===== src/rtl/rotary_quad_decoder.sv =====
// Quadrature encoder front-end: 2-flop sync, per-channel debounce, detent decode; optional ROT_POS_EN adds a signed detent counter `pos`.
// Latency: step_pulse 2 cycles and rotation_event 3 cycles after the filtered pins reach 11; no backpressure (free-running strobes).
module rotary_quad_decoder #(
  parameter int unsigned DEBOUNCE_CYCLES = 16,
  parameter int unsigned POS_W           = 8
) (
  input  logic             clk,
  input  logic             rst_n,
  input  logic             rot_a,
  input  logic             rot_b,
  output logic             rotation_event,
  output logic             rotation_direction,
`ifdef ROT_POS_EN
  output logic [POS_W-1:0] pos,
`endif
  output logic             step_pulse
);

  localparam logic [15:0] DEB_LAST = 16'(DEBOUNCE_CYCLES - 1);

  if (DEBOUNCE_CYCLES < 1 || DEBOUNCE_CYCLES > 65535 || POS_W < 1) begin : g_bad_param
    $error("rotary_quad_decoder: DEBOUNCE_CYCLES must be 1..65535 and POS_W >= 1");
  end

  // Channel vectors: bit 1 = A, bit 0 = B.
  logic [1:0]  sync1_q, sync1_d;
  logic [1:0]  sync2_q, sync2_d;
  logic [1:0]  filt_q, filt_d;
  logic [15:0] cnt_q [2];
  logic [15:0] cnt_d [2];

  logic q1_q, q1_d;
  logic q1_dly_q, q1_dly_d;
  logic q2_q, q2_d;
  logic event_q, event_d;
  logic dir_q, dir_d;
  logic step_q, step_d;

  logic a_f, b_f;
  assign a_f = filt_q[1];
  assign b_f = filt_q[0];

  always_comb begin
    sync1_d = {rot_a, rot_b};
    sync2_d = sync1_q;
    filt_d  = filt_q;
    for (int i = 0; i < 2; i++) begin
      cnt_d[i] = '0;
      if (sync2_q[i] != filt_q[i]) begin
        if (cnt_q[i] == DEB_LAST) filt_d[i] = sync2_q[i];
        else                      cnt_d[i] = cnt_q[i] + 16'd1;
      end
    end
  end

  // q1 only moves on 11/00, so one step per 00->11 traversal; q2 remembers the last 01/10 seen.
  always_comb begin
    q1_d = q1_q;
    if (a_f && b_f)        q1_d = 1'b1;
    else if (!a_f && !b_f) q1_d = 1'b0;

    q2_d = q2_q;
    if (!a_f && b_f)      q2_d = 1'b1;
    else if (a_f && !b_f) q2_d = 1'b0;

    q1_dly_d = q1_q;
    step_d   = q1_q & ~q1_dly_q;
    dir_d    = step_d ? q2_q : dir_q;
    event_d  = q1_dly_q;
  end

  always_ff @(posedge clk or negedge rst_n) begin
    if (!rst_n) begin
      sync1_q  <= 2'b11;
      sync2_q  <= 2'b11;
      filt_q   <= 2'b11;
      cnt_q[0] <= '0;
      cnt_q[1] <= '0;
      q1_q     <= 1'b1;
      q1_dly_q <= 1'b1;
      q2_q     <= 1'b0;
      event_q  <= 1'b1;
      dir_q    <= 1'b0;
      step_q   <= 1'b0;
    end else begin
      sync1_q  <= sync1_d;
      sync2_q  <= sync2_d;
      filt_q   <= filt_d;
      cnt_q[0] <= cnt_d[0];
      cnt_q[1] <= cnt_d[1];
      q1_q     <= q1_d;
      q1_dly_q <= q1_dly_d;
      q2_q     <= q2_d;
      event_q  <= event_d;
      dir_q    <= dir_d;
      step_q   <= step_d;
    end
  end

  assign rotation_event     = event_q;
  assign rotation_direction = dir_q;
  assign step_pulse         = step_q;

`ifdef ROT_POS_EN
  logic [POS_W-1:0] pos_q, pos_d;

  always_comb begin
    pos_d = pos_q;
    if (step_q) pos_d = dir_q ? pos_q + POS_W'(1) : pos_q - POS_W'(1);
  end

  always_ff @(posedge clk or negedge rst_n) begin
    if (!rst_n) pos_q <= '0;
    else        pos_q <= pos_d;
  end

  assign pos = pos_q;
`endif

endmodule

===== config.mk =====
export PLATFORM = ihp-sg13g2
export DESIGN_NAME = rotary_quad_decoder
export DESIGN_NICKNAME = d
export VERILOG_FILES = /design/src/rtl/rotary_quad_decoder.sv
export SDC_FILE = /design/constraint.sdc
export NUM_CORES = 1
export LEC_CHECK = 0
export ABC_AREA = 1
export BUFFER_PORTS_ARGS = -buffer_cell sg13g2_buf_2
export CORE_ASPECT_RATIO = 1.1
export CORE_MARGIN = 20
export CORE_UTILIZATION = 35
export CTS_CLUSTER_SIZE = 8
export DETAILED_ROUTE_END_ITERATION = 6
export GPL_TIMING_DRIVEN = 0
export SYNTH_ARGS = -nofsm -noshare
export SYNTH_HDL_FRONTEND = slang
export SYNTH_SLANG_ARGS = --single-unit

===== constraint.sdc =====
create_clock -name clk -period 2.2 [get_ports clk]
set_clock_uncertainty 0.15 [all_clocks]
set_input_delay 0.44 -clock clk [delete_from_list [all_inputs] [get_ports clk]]
set_output_delay 0.44 -clock clk [all_outputs]
set_load 0.02 [all_outputs]

; ---- Yosys cells after proc, flatten, opt, wreduce, memory -nomap -nowiden
; Index checks and enable logic that the tools add are counted.
[op_classes]
add_sub_neg = 2
eq_ne = 4
muxes = 8
n_reduce_logical = 10
n_bitwise = 2
[ops]
columns = op, count
row1 = $mux W16, 4
row2 = $add A16 B1 Y16 const B, 2
row3 = $eq A16 B4 Y1 const B, 2
row4 = $logic_and A1 B1 Y1, 4
row5 = $mux W1, 4
row6 = $reduce_and A2 Y1, 2
row7 = $reduce_bool A2 Y1, 2
row8 = $logic_not A1 Y1, 2
row9 = $ne A1 B1 Y1, 2
row10 = $and A1 B1 Y1, 1
row11 = $not A1 Y1, 1
[totals]
regBits = 44
output_inout_bits = 3
word_cells = 38
inputBits = 4

; ---- Longest topological paths before layout
; Gate-level depths: netlist of run 1.
[logic_depth]
ltp_word = 4
depth_mapped = 9
depth_no_buf = 9

; ---- Least setup slack after synthesis of run 1
; Ideal clock, no wire load.
[synth_timing]
path_kind = register -> register
startpoint = register cnt_q[16] (netlist name)
endpoint = register cnt_q[31] (netlist name)
slack_ns = 0.705
synth_period_minus_slack_ns = 1.495
t_required_ns = 1.930
arrival_time_ns = 1.226
setup_time_ns = 0.120
stages_incl_launch_ff = 10
path_buffers = 0
cell_sequence = dfrbpq_1 -> nand2_2 -> nor3_2 -> nand4_1 -> nor3_2 -> nand4_1 -> nor3_2 -> nand2_2 -> nand2b_2 -> nor2b_2
[synth_lines]
columns = item, line_no
row1 = start: declaration, 29  ; logic [15:0] cnt_q [2];

==> results of run 1 <==
-- cell usage in the layout, fill, tap and decap left out, types with 3 or more instances in the layout --
cell / synthesis / layout
buf_4: 0 / 9
nor4_1: 8 / 8
and2_1: 3 / 3
nand2_1: 10 / 10
nor3_2: 6 / 6
inv_1: 29 / 33
buf_2: 0 / 6
buf_1: 2 / 12
o21ai_1: 7 / 7
nand4_1: 4 / 4
a21oi_1: 3 / 3
dfrbpq_1: 44 / 44
nor2_1: 31 / 31
nand3_1: 3 / 3
nor3_1: 22 / 22
nand2_2: 3 / 3
nor2b_1: 8 / 8
-- area by class of cell --
| type | count | area, um^2 | area share |
|---|---|---|---|
| Timing Repair Buffer | 16 | 127 | 0.0345 |
| Multi-Input combinational cell | 115 | 1070 | 0.292 |
| Sequential cell | 44 | 2160 | 0.586 |
| Clock inverter | 4 | 21.8 | 0.00591 |
| Inverter | 29 | 158 | 0.0429 |
| Buffer | 2 | 14.5 | 0.00394 |
| Clock buffer | 9 | 131 | 0.0355 |
-- per-stage QoR --
step,area (um^2),setup WS [ns]
finish,3680,0.451
global route,3680,0.270
CTS,3680,0.438
detailed placement,3530,0.454
global placement,3460,0.493
floorplan,3400,0.705
-- power by group --
| part | internal (mW) | total, mW | switching, mW |
|---|---|---|---|
| Combinational | 0.00878 | 0.0300 | 0.0212 |
| Sequential | 1.09 | 1.09 | 0.00409 |
| Clock | 0.156 | 0.330 | 0.174 |
| Total | 1.25 | 1.45 | 0.199 |
-- cell families (layout without fill, tap and decap cells) --
logic type      after synthesis  in the layout  synth area share
buf+inv                      31             60            0.0507
compound gates               10             10            0.0267
xor+xnor                      2              2           0.00853
simple gates                102            102             0.275
mux                           1              1           0.00533
flops                        44             44             0.634
-- state kept, by name, summed over array words and instances (netlist names) --
signal              flops
cnt_q                  32
q1_dly_d                1
sync2_q                 2
rotation_direction      1
filt_q                  2
rotation_event          1
step_pulse              1
sync1_q                 2
event_d                 1
q2_q                    1
-- final timing paths --
| path | to | from | slack (ns) | cells past startpoint |
|---|---|---|---|---|
| min | sync2_q[0]$_DFF_PN1_ | sync1_q[0]$_DFF_PN1_ | 0.05 | 0 |
| max | cnt_q[31]$_DFF_PN0_ | cnt_q[16]$_DFF_PN0_ | 0.45 | 9 |
| min reg2reg | sync2_q[0]$_DFF_PN1_ | sync1_q[0]$_DFF_PN1_ | 0.05 | 0 |
| max in group asynchronous | rotation_event$_DFF_PN1_ | rst_n | 1.13 | 3 |
| max reg2reg | cnt_q[31]$_DFF_PN0_ | cnt_q[16]$_DFF_PN0_ | 0.45 | 9 |
| min in group asynchronous | cnt_q[10]$_DFF_PN0_ | rst_n | 0.49 | 2 |
-- metal layers --
metal	GRT usage	wire length, um	up-vias
Metal1	-	-	715
Metal2	0.0857	2460	544
Metal3	0.0515	1780	6
Metal4	0	16	0
Metal5	0	0	-
-- synthesized netlist by cell type, drive strengths merged --
master,instances,share of area
o21ai,7,0.019
nor4,8,0.026
nor3,28,0.087
xor2,2,0.0085
nand2b,2,0.0069
nand4,4,0.013
nor2b,9,0.025
nand2,13,0.031
inv,29,0.046
and2,3,0.0080
a21oi,3,0.0080
buf,2,0.0043
nor2,31,0.066
mux2,1,0.0053
and4,1,0.0043
dfrbpq,44,0.63
nand3,3,0.0080
-- worst max-delay path: stages, from the launching register on --
cell and delay (ns):
dfrbpq_1 0.20, nand2_2 0.08, nor3_2 0.15, nand4_1 0.26
nor3_2 0.17, nand4_1 0.21, nor3_2 0.19, nand2_2 0.09
nand2b_2 0.04, nor2b_2 0.09
==> flow_metrics.env, run 1 <==
export IMPL_status="completed"
export IMPL_grt_pass1_wl_um=6860
export IMPL_clk_latency_ns=0.22
export IMPL_hp_class="reg2reg"
export IMPL_dp_hpwl_um=3180
export IMPL_cts_inserted_buffers=9
export IMPL_hold_viol=0
export IMPL_fp_dieW_um=134
export IMPL_power_density_nw_per_um2=394
export IMPL_grt_max_degree=9
export IMPL_core_area_um2=9200
export IMPL_post_route_period_util=0.795
export IMPL_io_pins=7
export IMPL_global_route_overflow_total=0
export IMPL_start_util=0.370
export IMPL_setup_violations=0
export IMPL_slew_headroom=0.899
export IMPL_worst_setup_path_type="reg2reg"
export IMPL_synth_seq_cells=44
export IMPL_rsz0062_at_grt="false"
export IMPL_clock_fmax_ghz=0.572
export IMPL_cp_start_kind="flip-flop"
export IMPL_post_synth_cell_area_avg_um2=17.9
export IMPL_slew_violations=0
export IMPL_peakVddDrop_mv=4.12
export IMPL_drc=0
export IMPL_grt_pass1_vias=1251
export IMPL_area_growth_syn_to_layout_pct=8.21
export IMPL_grt_antenna_before_repair=0
export IMPL_cts_hold_buf=0
export IMPL_rows=26
export IMPL_yosysWarningCount=1
export IMPL_synth_cell_types=21
export IMPL_worstMarginPinSlew_ns=0.252
export IMPL_dpl_cell_count=206
export IMPL_htree_num_levels=3
export IMPL_drive_above_1_share=0.119
export IMPL_routed_wl_um=4250
export IMPL_grt_usage=0.0332
export IMPL_worst_path_max_fanout=5
export IMPL_post_cts_repair_setup_buffers=0
export IMPL_power_mw=1.45
export IMPL_num_nets_final=221
export IMPL_gp_congestion=0.474
export IMPL_port_buffers=6
export IMPL_post_drt_wl_per_cell_um=19.4
export IMPL_clkTransAtPathRegs_ns=0.04
export IMPL_tap_cells=0
export IMPL_fin_util=0.400
export IMPL_yosysSeqAreaShare=0.634
export IMPL_synth_area_um2=3400
export IMPL_fp_dieArea_um2=19200
export IMPL_routed_via_count=1265
export IMPL_worstPathRequired_ns=2.16
export IMPL_min_period_ns=1.75
export IMPL_tns_ns=0
export IMPL_final_cell_count_no_fill=219
export IMPL_drv_fanout=0
export IMPL_cts_resized=0
export IMPL_finalHoldWorstSlack_ns=0.0462
export IMPL_synth_nets=194
export IMPL_drtIter0Drc=32
export IMPL_n_antenna_cell=0
export IMPL_viasPerCell=5.78
export IMPL_worstPathArrival_ns=1.71
export IMPL_cap_violations=0
export IMPL_drt_pre_antenna_iters=4
export IMPL_root_buffer="buf_4"
export IMPL_cp_end_kind="flip-flop"
export IMPL_die_height_um=143
export IMPL_fillers=560
export IMPL_clockBufferDepth=2
export IMPL_power_leakage_nw=360
export IMPL_ant_nets=0
export IMPL_cts_tree="built"
export IMPL_synth_cells=190
export IMPL_numClockSinks=44
Power figures use the tool's default switching activity.
==> inputs of run 2 (changes only) <==
==> constraint.sdc (replaced) <==
create_clock -name clk -period 1.5 [get_ports clk]
set_clock_uncertainty 0.15 [all_clocks]
set_input_delay 0.3 -clock clk [delete_from_list [all_inputs] [get_ports clk]]
set_output_delay 0.3 -clock clk [all_outputs]
set_load 0.02 [all_outputs]
==> flow_metrics.env, run 2 (synthesized netlist as in run 1, its figures left out) <==
export IMPL_start_util=0.370
export IMPL_io_pins=7
export IMPL_timing_rr_start="cnt_q[16]$_DFF_PN0_"
export IMPL_setup_ws_ns=-0.00963
export IMPL_status="complete, but fails checks"
export IMPL_clk_latency_ns=0.23
export IMPL_drt_metal2_wl_um=2790
export IMPL_critical_path_max_stage_delay_ns=0.20
export IMPL_drive_above_1_share=0.160
export IMPL_worstPathRequired_ns=1.46
export IMPL_cts_hold_buf=0
export IMPL_routed_wl_um=4680
export IMPL_stdcell_area_um2=3890
export IMPL_largest_reg_flops=32
export IMPL_worst_path_max_fanout=4
export IMPL_rsz0062_at_grt="true"
export IMPL_grt_pass1_wl_um=7390
export IMPL_area_growth_syn_to_layout_pct=14.4
export IMPL_worstMarginPinSlew_ns=0.236
export IMPL_worstPathArrival_ns=1.47
export IMPL_top_register="cnt_q"
export IMPL_wl_metal3_um=1870
export IMPL_num_nets_final=245
export IMPL_r2r_cells=9
export IMPL_clockBufferDepth=2
export IMPL_drtIter0Drc=22
export IMPL_place_ws_ns=-0.246
export IMPL_hold_end="sync1_q[1]$_DFF_PN1_"
export IMPL_cts_tree="built"
export IMPL_htree_num_levels=3
export IMPL_grt_usage=0.0356
export IMPL_hp_class="in2reg"
export IMPL_reg2reg_slack_ns=-0.01
export IMPL_final_cell_mix="39 x dfrbpq_1, 36 x buf_1, 30 x inv_1"
export IMPL_dp_hpwl_um=3180
export IMPL_cp_common_cell="nor3_2"
export IMPL_peakVddDrop_mv=6.14
export IMPL_wl_metal4_um=20
export IMPL_path_buf_inv=0
export IMPL_tns_ns=-0.00963
export IMPL_fp_dieW_um=134
export IMPL_path_cells="nand2_2, nor3_2, nand4_1, nor3_2, nand4_1, nor3_2, nand2_2, nand2b_2, nor2b_2"
export IMPL_holdCritStartpoint="rot_a"
export IMPL_clock_fmax_ghz=0.662
export IMPL_final_common_cell="dfrbpq_1"
export IMPL_drc=0
export IMPL_post_drt_wl_per_cell_um=19.2
export IMPL_slew_violations=0
export IMPL_die_height_um=143
export IMPL_setup_violations=1
export IMPL_r2r_end="cnt_q[31]$_DFF_PN0_"
export IMPL_viasPerCell=5.57
export IMPL_min_period_ns=1.51
export IMPL_ant_nets=0
export IMPL_cp_end_kind="flip-flop"
export IMPL_cp_slowest_cell="dfrbpq_2"
export IMPL_global_route_overflow_total=0
export IMPL_numClockSinks=44
export IMPL_post_route_period_util=1.01
export IMPL_critical_path_top_delay_family="simple AND/OR/NAND/NOR gates"
export IMPL_routed_via_count=1354
export IMPL_clkTransAtPathRegs_ns=0.04
export IMPL_fp_dieArea_um2=19200
export IMPL_cap_violations=0
export IMPL_grt_antenna_before_repair=0
export IMPL_rows=26
export IMPL_root_buffer="buf_4"
export IMPL_tap_cells=0
export IMPL_power_mw=2.14
export IMPL_core_area_um2=9200
export IMPL_slew_headroom=0.906
export IMPL_power_density_nw_per_um2=549
export IMPL_port_buffers=6
export IMPL_grt_max_degree=9
export IMPL_drt_pre_antenna_iters=4
export IMPL_violations="setup timing"
export IMPL_gp_congestion=0.474
export IMPL_power_leakage_nw=347
export IMPL_drv_fanout=0
export IMPL_worst_setup_path_type="reg2reg"
export IMPL_hold_viol=0
export IMPL_cts_inserted_buffers=9
export IMPL_grt_pass1_vias=1330
export IMPL_holdPathStages=2
export IMPL_n_antenna_cell=0
export IMPL_cp_start_kind="flip-flop"
export IMPL_post_dp_cell_area_um2=3530
## run 2: cell types whose count changed in the layout (fill, tap and decap cells not counted), moves of 3 or more
cell / change
buf_1: +24
dfrbpq_1: -5
dfrbpq_2: +5
inv_1: -3
inv_2: +3
nor2_1: -3
nor2_2: +3
## run 2: worst max-delay path by stage
| stage | from | end | slack, ns | cells past startpoint |
|---|---|---|---|---|
| after floorplan | cnt_q[16]$_DFF_PN0_ | cnt_q[31]$_DFF_PN0_ | 0.005 | 9 |
| after global placement | cnt_q[16]$_DFF_PN0_ | cnt_q[31]$_DFF_PN0_ | -0.21 | 9 |
| after detailed placement | cnt_q[16]$_DFF_PN0_ | cnt_q[31]$_DFF_PN0_ | -0.25 | 9 |
| after CTS | cnt_q[17]$_DFF_PN0_ | cnt_q[31]$_DFF_PN0_ | -0.11 | 9 |
| after global routing | cnt_q[16]$_DFF_PN0_ | cnt_q[31]$_DFF_PN0_ | -0.1 | 9 |
| final | cnt_q[16]$_DFF_PN0_ | cnt_q[31]$_DFF_PN0_ | -0.01 | 9 |
## run 2: final cells by class
| class | count | area [um^2] |
|---|---|---|
| fill | 559 | 5310 |
| timing repair buffer | 40 | 301 |
| buffer | 2 | 14.5 |
| clock inverter | 4 | 21.8 |
| multi-input combinational | 115 | 1100 |
| sequential | 44 | 2160 |
| clock buffer | 9 | 131 |
| inverter | 29 | 163 |
## run 2: stage by stage
stage / hold slack, ns / utilization / std cells
2_1_floorplan: 0.0336 / - / 190
3_3_place_gp: 0.0339 / 0.376 / 196
3_5_place_dp: 0.0342 / 0.384 / 206
4_1_cts: 0.0191 / 0.424 / 246
5_1_grt: 0.0112 / 0.423 / 243
6_report: 0.0298 / 0.423 / 243
## run 2: repair_timing
action	4_1_cts	5_1_grt
pin swaps	15	15
setup buffers	27	4
setup endpoints to repair	9	16
gates resized for setup	8	6
## run 2: per-layer routing
metal | part of all wire | track usage
Metal2 | 0.60 | 0.0969
Metal3 | 0.40 | 0.0519
Metal4 | 0.0043 | 0
Metal5 | 0 | 0
## run 2: worst reg2reg max path, stage by stage (launching register included)
cell and delay [ns]:
dfrbpq_2 0.20, nand2_2 0.06, nor3_2 0.09, nand4_1 0.17, nor3_2 0.15, nand4_1 0.18
nor3_2 0.18, nand2_2 0.09, nand2b_2 0.04, nor2b_2 0.09
## run 2: power by group
| part | switching (mW) | internal, mW |
|---|---|---|
| Combinational | 0.0330 | 0.0150 |
| Clock | 0.256 | 0.228 |
| Sequential | 0.00604 | 1.60 |
==> inputs of run 3 (changes only) <==
--- a/config.mk
+++ b/config.mk
@@ -6,12 +6,12 @@
 export NUM_CORES = 1
 export LEC_CHECK = 0
 export ABC_AREA = 1
-export BUFFER_PORTS_ARGS = -buffer_cell sg13g2_buf_2
 export CORE_ASPECT_RATIO = 1.1
 export CORE_MARGIN = 20
 export CORE_UTILIZATION = 35
 export CTS_CLUSTER_SIZE = 8
 export DETAILED_ROUTE_END_ITERATION = 6
+export DONT_BUFFER_PORTS = 1
 export GPL_TIMING_DRIVEN = 0
 export SYNTH_ARGS = -nofsm -noshare
 export SYNTH_HDL_FRONTEND = slang
==> flow_metrics.env, run 3 (synthesized netlist as in run 1, its figures left out) <==
export IMPL_tap_cells=0
export IMPL_switchingPower_mw=0.278
export IMPL_cap_violations=0
export IMPL_grt_usage=0.0407
export IMPL_port_buffers=0
export IMPL_power_frac_seq=0.755
export IMPL_die_height_um=143
export IMPL_regArea_um2=2160
export IMPL_root_buffer="buf_4"
export IMPL_status="complete, but fails checks"
export IMPL_final_common_cell="buf_1"
export IMPL_core_area_um2=9200
export IMPL_gp_congestion=0.469
export IMPL_multi_input_area_um2=1160
export IMPL_start_util=0.370
export IMPL_worst_path_max_fanout=4
export IMPL_drt_pre_antenna_iters=4
export IMPL_drive_above_1_share=0.195
export IMPL_peakVddDrop_mv=3.50
export IMPL_cts_inserted_buffers=9
export IMPL_post_route_period_util=1.03
export IMPL_numClockSinks=44
export IMPL_cp_end_kind="flip-flop"
export IMPL_hp_class="in2async"
export IMPL_cts_tree="built"
export IMPL_slew_violations=0
export IMPL_cp_start_kind="flip-flop"
export IMPL_worstMarginPinSlew_ns=0.214
export IMPL_grt_max_degree=45
export IMPL_grt_pass1_wl_um=8410
export IMPL_clock_fmax_ghz=0.645
export IMPL_clkTransAtPathRegs_ns=0.05
export IMPL_power_leakage_nw=335
export IMPL_area_growth_syn_to_layout_pct=20.1
export IMPL_power_density_nw_per_um2=520
export IMPL_violations="setup timing"
export IMPL_worstPathRequired_ns=1.46
export IMPL_setup_violations=6
export IMPL_worst_setup_path_type="reg2reg"
export IMPL_clk_latency_ns=0.23
export IMPL_largest_reg_flops=32
export IMPL_routed_via_count=1424
export IMPL_setup_ws_ns=-0.0495
export IMPL_fillers=553
export IMPL_fp_dieW_um=134
export IMPL_tns_ns=-0.151
export IMPL_routed_wl_um=5180
export IMPL_timing_rr_start="cnt_q[16]$_DFF_PN0_"
export IMPL_drc=0
export IMPL_global_route_overflow_total=0
export IMPL_grt_pass1_vias=1523
export IMPL_htree_num_levels=3
export IMPL_drtIter0Drc=89
export IMPL_hold_viol=0
export IMPL_ant_nets=0
export IMPL_slew_headroom=0.914
export IMPL_drv_fanout=0
export IMPL_switching_share=0.131
export IMPL_viasPerCell=5.56
export IMPL_min_period_ns=1.55
export IMPL_io_pins=7
export IMPL_post_drt_wl_per_cell_um=20.2
export IMPL_fp_dieArea_um2=19200
export IMPL_dp_hpwl_um=2760
export IMPL_rows=26
export IMPL_n_antenna_cell=0
export IMPL_p_int_mw=1.85
export IMPL_clockBufferDepth=2
export IMPL_final_cell_mix="45 x buf_1, 39 x dfrbpq_1, 31 x inv_1"
export IMPL_clkPwrFrac=0.224
export IMPL_num_nets_final=258
export IMPL_combPwrFrac=0.021
export IMPL_rsz0062_at_grt="true"
export IMPL_top_register="cnt_q"
export IMPL_worstPathArrival_ns=1.51
export IMPL_grt_antenna_before_repair=0
export IMPL_finalHoldWorstSlack_ns=0.0216
export IMPL_startpoint="cnt_q[16]$_DFF_PN0_"
==> run 3: metal layers <==
metal,vias to the layer above,wire length (um),global-route usage,share of wire
Metal4,0,131,0,0.025
Metal3,18,1900,0.0623,0.37
Metal1,791,-,-,-
Metal5,-,0,0,0
Metal2,615,3150,0.107,0.61
==> run 3: critical path, stage by stage (launching register included) <==
cell and delay, ns:
dfrbpq_2 0.19, nand2_2 0.07, nor3_2 0.10, nand4_1 0.14, buf_2 0.13, nor3_2 0.09
nand4_1 0.18, nor3_2 0.18, nand2_2 0.08, nand2b_2 0.03, nor2b_2 0.09
==> run 3: power by group through the flow <==
stage | combinational [mW] | clock [mW] | sequential, mW
2_1_floorplan | 0.0172 | 0 | 1.62
3_3_place_gp | 0.0213 | 0 | 1.62
3_5_place_dp | 0.0228 | 0 | 1.62
4_1_cts | 0.0348 | 0.495 | 1.60
5_1_grt | 0.0500 | 0.543 | 1.60
6_report | 0.0443 | 0.477 | 1.61
==> run 3: cell type report <==
class / instances / share of cell area
inverter: 29 / 0.0395
buffer: 2 / 0.00355
clock inverter: 4 / 0.00533
clock buffer: 9 / 0.0320
multi-input combinational: 115 / 0.284
sequential: 44 / 0.530
timing repair buffer: 53 / 0.106
==> run 3: metrics by stage <==
step           std cells  setup WS [ns]  power, mW  instance area (um^2)   util
6_report             256        -0.0495       2.13                  4090  0.444
3_5_place_dp         192         -0.251       1.65                  3420  0.371
5_1_grt              256         -0.170       2.20                  4090  0.444
2_1_floorplan        190        0.00478       1.64                  3400      -
4_1_cts              258        -0.0802       2.13                  4000  0.435
3_3_place_gp         190         -0.224       1.64                  3400  0.370
==> run 3: timing repair <==
item,CTS,global route
hold buffers,2,2
hold endpoints to repair,2,5
gates resized for setup,8,22
pin swaps,15,17
setup endpoints to repair,9,23
setup buffers,51,10
==> run 3: worst paths after layout <==
path                                        endpoint  slack [ns]  cells after the start
worst max register to register   cnt_q[31]$_DFF_PN0_       -0.05                     10
worst min register to register  sync2_q[1]$_DFF_PN1_        0.04                      0
min in group clk                sync2_q[1]$_DFF_PN1_        0.04                      0
max in group asynchronous       sync1_q[0]$_DFF_PN1_        0.68                      1
worst max-delay path             cnt_q[31]$_DFF_PN0_       -0.05                     10
worst min-delay path             cnt_q[23]$_DFF_PN0_        0.02                      0
